--- config.mk ---
export PLATFORM = ihp-sg13g2
export DESIGN_NAME = hazard_unit_mc
export DESIGN_NICKNAME = d
export VERILOG_FILES = /design/src/rtl/hazard_pkg.sv /design/src/rtl/fwd_select.sv /design/src/rtl/hazard_unit_mc.sv
export SDC_FILE = /design/constraint.sdc
export NUM_CORES = 1
export LEC_CHECK = 0
export BUFFER_PORTS_ARGS = -buffer_cell sg13g2_buf_2
export CAP_MARGIN = 20
export CORE_UTILIZATION = 38
export CTS_CLUSTER_DIAMETER = 150
export CTS_CLUSTER_SIZE = 8
export DETAILED_ROUTE_END_ITERATION = 7
export PLACE_DENSITY = 0.84
export SETUP_SLACK_MARGIN = 0.02
export SYNTH_ARGS = -nofsm -noshare
export SYNTH_HDL_FRONTEND = slang
export SYNTH_SLANG_ARGS = --single-unit
--- constraint.sdc ---
create_clock -name clk -period 1.95 [get_ports clk]
set_input_delay 0.4875 -clock clk [delete_from_list [all_inputs] [get_ports clk]]
set_output_delay 0.4875 -clock clk [all_outputs]
set_load 0.01 [all_outputs]
--- src/rtl/hazard_pkg.sv ---
`default_nettype none
// ============================================================================
// Module      : hazard_pkg
// Description : Shared types and constants for the pipeline hazard unit:
//               FSM state encoding, E-stage operand forward-select codes and
//               a helper that sizes the multi-cycle stall counter.
// Revision    : 1.0 - initial parametrised release
// ============================================================================
package hazard_pkg;

  typedef enum logic [0:0] {
    RUN     = 1'b0,
    MD_WAIT = 1'b1
  } hzState_t;

  localparam logic [1:0] FWD_RF  = 2'b00;
  localparam logic [1:0] FWD_WB  = 2'b01;
  localparam logic [1:0] FWD_MEM = 2'b10;

  // Width able to hold 0..stallCycles, never narrower than one bit.
  function automatic int cntWidth(input int stallCycles);
    return (stallCycles < 1) ? 1 : $clog2(stallCycles + 1);
  endfunction

endpackage
`default_nettype wire

--- src/rtl/fwd_select.sv ---
`default_nettype none
// ============================================================================
// Module      : fwd_select
// Description : Forwarding comparator for one E-stage source operand.
//               MEM-stage result wins over WB; x0 is never forwarded.
// Ports       : Rs         - E-stage source register
//               RdM, RdW   - MEM / WB destination registers
//               RegWriteM  - MEM instruction writes the register file
//               RegWriteW  - WB instruction writes the register file
//               Fwd        - operand mux select (FWD_RF / FWD_WB / FWD_MEM)
// Revision    : 1.0 - initial parametrised release
// ============================================================================
module fwd_select
  import hazard_pkg::*;
#(
  parameter int REG_AW = 5
) (
  input  logic [REG_AW-1:0] Rs,
  input  logic [REG_AW-1:0] RdM,
  input  logic [REG_AW-1:0] RdW,
  input  logic              RegWriteM,
  input  logic              RegWriteW,
  output logic [1:0]        Fwd
);

  logic w_rsNonZero;

  assign w_rsNonZero = (Rs != '0);

  always_comb begin
    Fwd = FWD_RF;
    if (RegWriteM && (Rs == RdM) && w_rsNonZero) begin
      Fwd = FWD_MEM;
    end else if (RegWriteW && (Rs == RdW) && w_rsNonZero) begin
      Fwd = FWD_WB;
    end
  end

endmodule
`default_nettype wire

--- src/rtl/hazard_unit_mc.sv ---
`default_nettype none
// ============================================================================
// Module      : hazard_unit_mc
// Description : Hazard unit for the 5-stage RV32I core. Provides E-stage
//               operand forwarding, load-use stall, branch flush and an
//               execute-stage stall for multi-cycle (MUL/DIV) operations.
//               Optional feature macro: HAZARD_PERF_EN enables saturating
//               performance counters; otherwise the counter outputs are 0.
// Ports       : clk, rst_n                 - clock, async active-low reset
//               Rs1D, Rs2D, Rs1UsedD, Rs2UsedD - decode-stage operands
//               Rs1E, Rs2E, RdE            - execute-stage registers
//               RdM, RdW                   - MEM / WB destinations
//               RegWriteE/M/W              - stage writes register file
//               ResultSrcE0                - E instruction is a load
//               PCSrcE                     - taken branch/jump in E
//               MdStartE                   - E instruction is multi-cycle
//               ForwardAE, ForwardBE       - E operand mux selects
//               StallF/D/E, FlushD/E/M     - pipeline register controls
//               LuStallCnt, MdStallCnt, FlushCnt - performance counters
// Revision    : 1.0 - initial parametrised release
// ============================================================================
module hazard_unit_mc
  import hazard_pkg::*;
#(
  parameter int REG_AW   = 5,
  parameter int MD_STALL = 4,
  parameter int PERF_W   = 32
) (
  input  logic              clk,
  input  logic              rst_n,
  input  logic [REG_AW-1:0] Rs1D,
  input  logic [REG_AW-1:0] Rs2D,
  input  logic              Rs1UsedD,
  input  logic              Rs2UsedD,
  input  logic [REG_AW-1:0] Rs1E,
  input  logic [REG_AW-1:0] Rs2E,
  input  logic [REG_AW-1:0] RdE,
  input  logic [REG_AW-1:0] RdM,
  input  logic [REG_AW-1:0] RdW,
  input  logic              RegWriteE,
  input  logic              RegWriteM,
  input  logic              RegWriteW,
  input  logic              ResultSrcE0,
  input  logic              PCSrcE,
  input  logic              MdStartE,
  output logic [1:0]        ForwardAE,
  output logic [1:0]        ForwardBE,
  output logic              StallF,
  output logic              StallD,
  output logic              StallE,
  output logic              FlushD,
  output logic              FlushE,
  output logic              FlushM,
  output logic [PERF_W-1:0] LuStallCnt,
  output logic [PERF_W-1:0] MdStallCnt,
  output logic [PERF_W-1:0] FlushCnt
);

  localparam int               CNT_W     = cntWidth(MD_STALL);
  localparam bit               c_MD_EN   = (MD_STALL > 0);
  // The entry cycle is itself a stall cycle, so the counter is loaded with
  // one less than the total stall length.
  localparam logic [CNT_W-1:0] c_MD_LOAD = c_MD_EN ? CNT_W'(MD_STALL - 1) : '0;

  hzState_t         r_state;
  hzState_t         w_stateNext;
  logic [CNT_W-1:0] r_cnt;
  logic [CNT_W-1:0] w_cntNext;
  logic             w_lwHit;

  // ---------------------------------------------------------------- forwarding
  fwd_select #(.REG_AW(REG_AW)) u_fwdA (
    .Rs        (Rs1E),
    .RdM       (RdM),
    .RdW       (RdW),
    .RegWriteM (RegWriteM),
    .RegWriteW (RegWriteW),
    .Fwd       (ForwardAE)
  );

  fwd_select #(.REG_AW(REG_AW)) u_fwdB (
    .Rs        (Rs2E),
    .RdM       (RdM),
    .RdW       (RdW),
    .RegWriteM (RegWriteM),
    .RegWriteW (RegWriteW),
    .Fwd       (ForwardBE)
  );

  // ------------------------------------------------------------------ load-use
  // Only operands the decode instruction really reads can create a hazard,
  // and a load into x0 produces nothing to wait for.
  assign w_lwHit = ResultSrcE0 & RegWriteE & (RdE != '0) &
                   ((Rs1UsedD & (Rs1D == RdE)) | (Rs2UsedD & (Rs2D == RdE)));

  // ----------------------------------------------------------------------- FSM
  always_ff @(posedge clk or negedge rst_n) begin
    if (!rst_n) begin
      r_state <= RUN;
      r_cnt   <= '0;
    end else begin
      r_state <= w_stateNext;
      r_cnt   <= w_cntNext;
    end
  end

  always_comb begin
    w_stateNext = r_state;
    w_cntNext   = r_cnt;
    StallF      = 1'b0;
    StallD      = 1'b0;
    StallE      = 1'b0;
    FlushD      = 1'b0;
    FlushE      = 1'b0;
    FlushM      = 1'b0;
    case (r_state)
      RUN: begin
        if (PCSrcE) begin
          FlushD = 1'b1;
          FlushE = 1'b1;
        end else if (MdStartE && c_MD_EN) begin
          StallF      = 1'b1;
          StallD      = 1'b1;
          StallE      = 1'b1;
          FlushM      = 1'b1;
          w_stateNext = MD_WAIT;
          w_cntNext   = c_MD_LOAD;
        end else if (w_lwHit) begin
          StallF = 1'b1;
          StallD = 1'b1;
          FlushE = 1'b1;
        end
      end
      MD_WAIT: begin
        // E holds the multi-cycle op, so branch and load-use cannot arise.
        if (r_cnt != '0) begin
          StallF    = 1'b1;
          StallD    = 1'b1;
          StallE    = 1'b1;
          FlushM    = 1'b1;
          w_cntNext = r_cnt - CNT_W'(1);
        end else begin
          w_stateNext = RUN;
        end
      end
      default: begin
        w_stateNext = RUN;
        w_cntNext   = '0;
      end
    endcase
  end

  // ------------------------------------------------------ performance counters
`ifdef HAZARD_PERF_EN
  logic              w_luStall;
  logic              w_brFlush;
  logic [PERF_W-1:0] r_luCnt;
  logic [PERF_W-1:0] r_mdCnt;
  logic [PERF_W-1:0] r_flCnt;

  // Load-use stall counts only when it is the winning RUN action.
  assign w_luStall = (r_state == RUN) & ~PCSrcE & ~(MdStartE & c_MD_EN) & w_lwHit;
  assign w_brFlush = (r_state == RUN) & PCSrcE;

  always_ff @(posedge clk or negedge rst_n) begin
    if (!rst_n) begin
      r_luCnt <= '0;
      r_mdCnt <= '0;
      r_flCnt <= '0;
    end else begin
      if (w_luStall && (r_luCnt != '1)) r_luCnt <= r_luCnt + PERF_W'(1);
      if (StallE    && (r_mdCnt != '1)) r_mdCnt <= r_mdCnt + PERF_W'(1);
      if (w_brFlush && (r_flCnt != '1)) r_flCnt <= r_flCnt + PERF_W'(1);
    end
  end

  assign LuStallCnt = r_luCnt;
  assign MdStallCnt = r_mdCnt;
  assign FlushCnt   = r_flCnt;
`else
  assign LuStallCnt = '0;
  assign MdStallCnt = '0;
  assign FlushCnt   = '0;
`endif

endmodule
`default_nettype wire

# == Yosys cells after proc, flatten, opt, wreduce, memory -nomap -nowiden ==
# Index checks and enable logic that the tools add are counted.
# word_totals
regBits,4
inputBits,45
word_cells,53
# op_classes
add_sub_neg,1
eq_ne,9
n_mux,21
bitwise_logic,7
reduce_logical,13
# op_table
cell,n
5-bit equality test,6
5-bit nonzero test,3
1-bit 2-to-1 mux,13
3-bit 2-to-1 mux,3
1-bit logical AND,8
3-bit case mux with 2 select lines,1
1-bit bitwise AND,5
2-bit 2-to-1 mux,2
2-bit inequality test (second input constant),2
1-bit case mux with 2 select lines,2
3-bit AND reduction,1
3-bit nonzero test,1
3-bit by 1-bit subtractor with 3-bit output (second input constant),1
2-bit by 1-bit inequality test with 1-bit output (second input constant),1
1-bit inverter,1
1-bit OR,1

# == Depth between registers and ports, before layout ==
# depth
ltp_word,8
depth_mapped,5

# == Hierarchy ==
# From an unflattened synthesis, not the netlist that was laid out.
# hier_totals
hier_cells,174
area_unflattened_um2,1845.2
# modules_own_cells
module,instances,cells_each,area_per_inst_um2,seq_area_each_um2
hazard_unit_mc,1,140,1340.8,196.0
fwd_select,2,17,252.2,0.0

# == Worst setup path after synthesis ==
# No wires, ideal clock.
# synth_timing
path_type,input to output
from,in RdE[0]
to,out StallF
arrival_time_ns,1.112
slack_ns,0.351
path_stages,5
path_cell_list,xor2_1 -> nor4_1 -> a22oi_1 -> o21ai_1 -> buf_1
# synth_via
elab_chain_len,8
word_cells_on_any_way,12
# synth_rtl
element,line,rtl
"start, declared",hazard_unit_mc.sv:37,"input logic [REG_AW-1:0] RdE,"
5-bit equality test,hazard_unit_mc.sv:94,((Rs1UsedD & (Rs1D == RdE)) | (Rs2UsedD & (Rs2D == RdE)));
1-bit bitwise AND,hazard_unit_mc.sv:94,
1-bit OR,hazard_unit_mc.sv:94,
1-bit bitwise AND *,hazard_unit_mc.sv:93,assign w_lwHit = ResultSrcE0 & RegWriteE & (RdE != '0) &
1-bit 2-to-1 mux * (3 in series),-,
1-bit case mux with 2 select lines *,-,
"end, declared",hazard_unit_mc.sv:48,"output logic StallF,"
# Every way passes the cells marked *; elsewhere a longest branch is shown, timed or not.

# == Final worst setup path ==
# layout_timing
from,in RdE[0]
to,out StallD
# layout_via
elab_chain_len,8
word_cells_on_any_way,12
# layout_rtl
element,line,rtl
5-bit equality test,hazard_unit_mc.sv:94,
1-bit bitwise AND,hazard_unit_mc.sv:94,
1-bit OR,hazard_unit_mc.sv:94,
1-bit bitwise AND *,hazard_unit_mc.sv:93,
1-bit 2-to-1 mux *,hazard_unit_mc.sv:128,end else if (w_lwHit) begin
1-bit 2-to-1 mux *,hazard_unit_mc.sv:121,end else if (MdStartE && c_MD_EN) begin
1-bit 2-to-1 mux *,hazard_unit_mc.sv:118,if (PCSrcE) begin
1-bit case mux with 2 select lines *,hazard_unit_mc.sv:116,case (r_state)
"end, declared",hazard_unit_mc.sv:49,"output logic StallD,"
# Marks and branches as above.

==> flow_metrics.py <==
metrics = {
    "synthesis": {
        "synth_commonest_cells": "98 x buf_1, 18 x xnor2_1, 12 x xor2_1",
        "mappedNetlistArea_mm2": 0.001834,
        "yosysTopAreaCell": "buf_1",
        "yosys.cell_types.count": 21,
        "synth_warnings": 1,
        "synth_area_per_cell_um2": 10.54,
        "synth_area_leaders": "buf_1 39%, xnor2_1 14%, dfrbpq_1 11%, xor2_1 9.5%, nor4_2 8.3%",
        "syn-instance-count": 174,
        "yosysMostFrequentCell": "buf_1",
        "synth_top_area_share_pct": 38.77,
        "ys_seq_elements": 4,
        "seq_area_frac_synth_pct": 10.68,
        "yosys_most_used_dff": "dfrbpq_1",
    },
    "status": {
        "status": "completed",
    },
    "timing": {
        "setup_viol": 0,
        "fin_tns_setup_ns": 0,
        "setup_ws_ns": 0.2617,
        "post-route-min-period_ns": 1.688,
        "relSlewSlack_pct": 93.82,
        "finalClockSkew_ns": 0.004079,
        "fin_crit_sh_pct": 86.58,
        "rsz0062_at_grt": "false",
        "tightestPinTransition_ns": 0.1550,
        "finalHoldViolations": 0,
        "fmax_ghz": 0.5923,
        "drv_slew": 0,
        "drv_fanout": 0,
    },
    "critical_path": {
        "start_kind": "primary input",
        "worst_setup_path_end_kind": "primary output",
        "worstRegToRegCells": 4,
        "worst-path-max-fanout": 3,
        "crit_required_ns": 1.46,
        "startpoint": "RdE[0]",
        "crit_arrival_ns": 1.20,
        "timing.rr.start": "r_cnt[0]",
        "path_class": "in -> out",
        "rrSetupSlack_ns": 1.13,
    },
    "routing": {
        "via_per_inst": 3.548,
        "routedWlPerCell_um": 23.19,
        "metal3WireLength_mm": 2.144,
        "first_iter_violations": 21,
        "drc_errors": 0,
        "antenna_left": 0,
        "metal4_length_um": 5,
        "drtPass1Iterations": 4,
        "wl_mm": 5.288,
        "vias": 809,
        "wl_metal2_mm": 3.138,
    },
    "floorplanning": {
        "coreArea_mm2": 0.004703,
        "die_h_um": 104.5,
        "io_pins": 151,
        "core.rowCount": 18,
        "taps": 0,
        "die_area_mm2": 0.01092,
        "die_w_um": 104.5,
        "initial_core_util_pct": 39.00,
    },
    "place": {
        "portBuffers": 54,
        "gp_congestion": 0.5797,
        "dp_hpwl_mm": 4.995,
        "dp_cells": 225,
        "dpl_worst_slack_ns": 0.2585,
    },
    "clock_network": {
        "clock_sinks": 4,
        "cts_buffers": 3,
        "h-tree-depth": 1,
        "clk_latency_ns": 0.14,
        "ctsResizeCount": 0,
        "ctsHoldBuffers": 0,
        "clkTransAtPathRegs_ns": 0.03,
        "post_cts.repair.setup_buffers": 0,
        "root_buffer": "buf_2",
        "cts_tree": "built",
        "clock_path_buffers": 2,
    },
    "cells_and_area": {
        "drive_gt1_share_pct": 28.95,
        "antenna_cells": 0,
        "nets": 275,
        "fin_cells": 228,
        "area.growth.synth_to_final_pct": 27.00,
    },
    "pwr": {
        "p_leak_uw": 0.1529,
        "ir_drop_mv": 1.366,
        "total_power_uw": 482.7,
        "cellPowerDensity_mw_per_mm2": 207.2,
    },
    "global_routing": {
        "grt_pass1_vias": 922,
        "grt_pass1_wl_mm": 7.264,
        "grt_util_metal4_pct": 0,
        "antenna_found_initial": 0,
        "grt_max_degree": 9,
        "grt-busiest-layer": "Metal2",
        "grtUsageTotal_pct": 6.246,
        "grtUsagemetal3_pct": 9.057,
        "grt_overflow": 0,
        "grtUsagemetal2_pct": 16.97,
    },
    "hold_path": {
        "min_path_type": "reg -> reg",
        "holdCritStartpoint": "r_cnt[2]",
        "holdPathStages": 2,
    },
    "flow_run": {
        "cap_violations": 0,
    },
}
[logic make-up after synthesis]
family	count (synthesis)	share of synthesized area (%)
AOI/OAI and AO/OA	8	4.053
xor gates and xnor gates	30	23.74
buffers and inverters	101	39.66
other	1	0.3957
and+or+nand+nor	29	20.48
DFF	4	10.68
muxes	1	0.9891
[path summary, 6_finish.rpt]
check | to
min | r_cnt[2]
min in group asynchronous | r_cnt[2]
min reg2reg | r_cnt[2]
max in group asynchronous | r_cnt[0]
max reg2reg | r_cnt[1]
max | StallD
[cells in the final DEF, fill, tap and decap left out]
master | netlist | routed
nand2b_1 | 1 | 1
mux2_1 | 1 | 1
nor4_1 | 2 | 2
nand4_1 | 4 | 4
o21ai_1 | 3 | 3
or4_1 | 2 | 2
inv_1 | 3 | 3
tielo | 1 | 96
and2_1 | 2 | 2
a21oi_1 | 4 | 4
nor2b_1 | 3 | 3
a22oi_1 | 1 | 1
xor2_1 | 12 | 12
xnor2_1 | 18 | 18
dfrbpq_1 | 4 | 4
nor2_1 | 1 | 1
buf_2 | 0 | 57
nand2_1 | 4 | 4
or3_1 | 1 | 1
nor4_2 | 7 | 7
nor2b_2 | 2 | 2
[sequential cells by signal (all words and copies together) (netlist names)]
signal and cells:
r_state 1, r_cnt 3
[power breakdown]
part	switching (µW)	internal, µW
combinational	144	109
clock	20.5	30.0
sequential	27.1	153
[per-stage QoR]
stage / hold slack, ns / cell area, µm² / utilization [%]
after floorplan: 0.2438 / 2524 / -
after global placement: 0.2579 / 2302 / 48.96
after detailed placement: 0.2589 / 2302 / 48.96
after CTS: 0.2679 / 2330 / 49.54
after global routing: 0.2937 / 2330 / 49.54
final: 0.2683 / 2330 / 49.54
[routing by layer]
metal   share of wire, %  up-vias
Metal2                59      326
Metal5                 0        -
Metal4             0.095        0
Metal3                41        2
Metal1                 -      481
[cell type report]
class / instances / area, µm²
clock buffer: 3 / 27.22
fill: 308 / 2373
inverter: 3 / 16.33
multi-input combinational: 68 / 903.6
sequential: 4 / 196.0
tie: 96 / 696.7
timing repair buffer: 54 / 489.9
[critical path, cell delays in order]
cell	delay, ns
buf_2	0.07
xor2_1	0.10
nor4_1	0.17
a22oi_1	0.12
o21ai_1	0.14
buf_2	0.12
No activity file was read; power rests on OpenSTA's default activity.
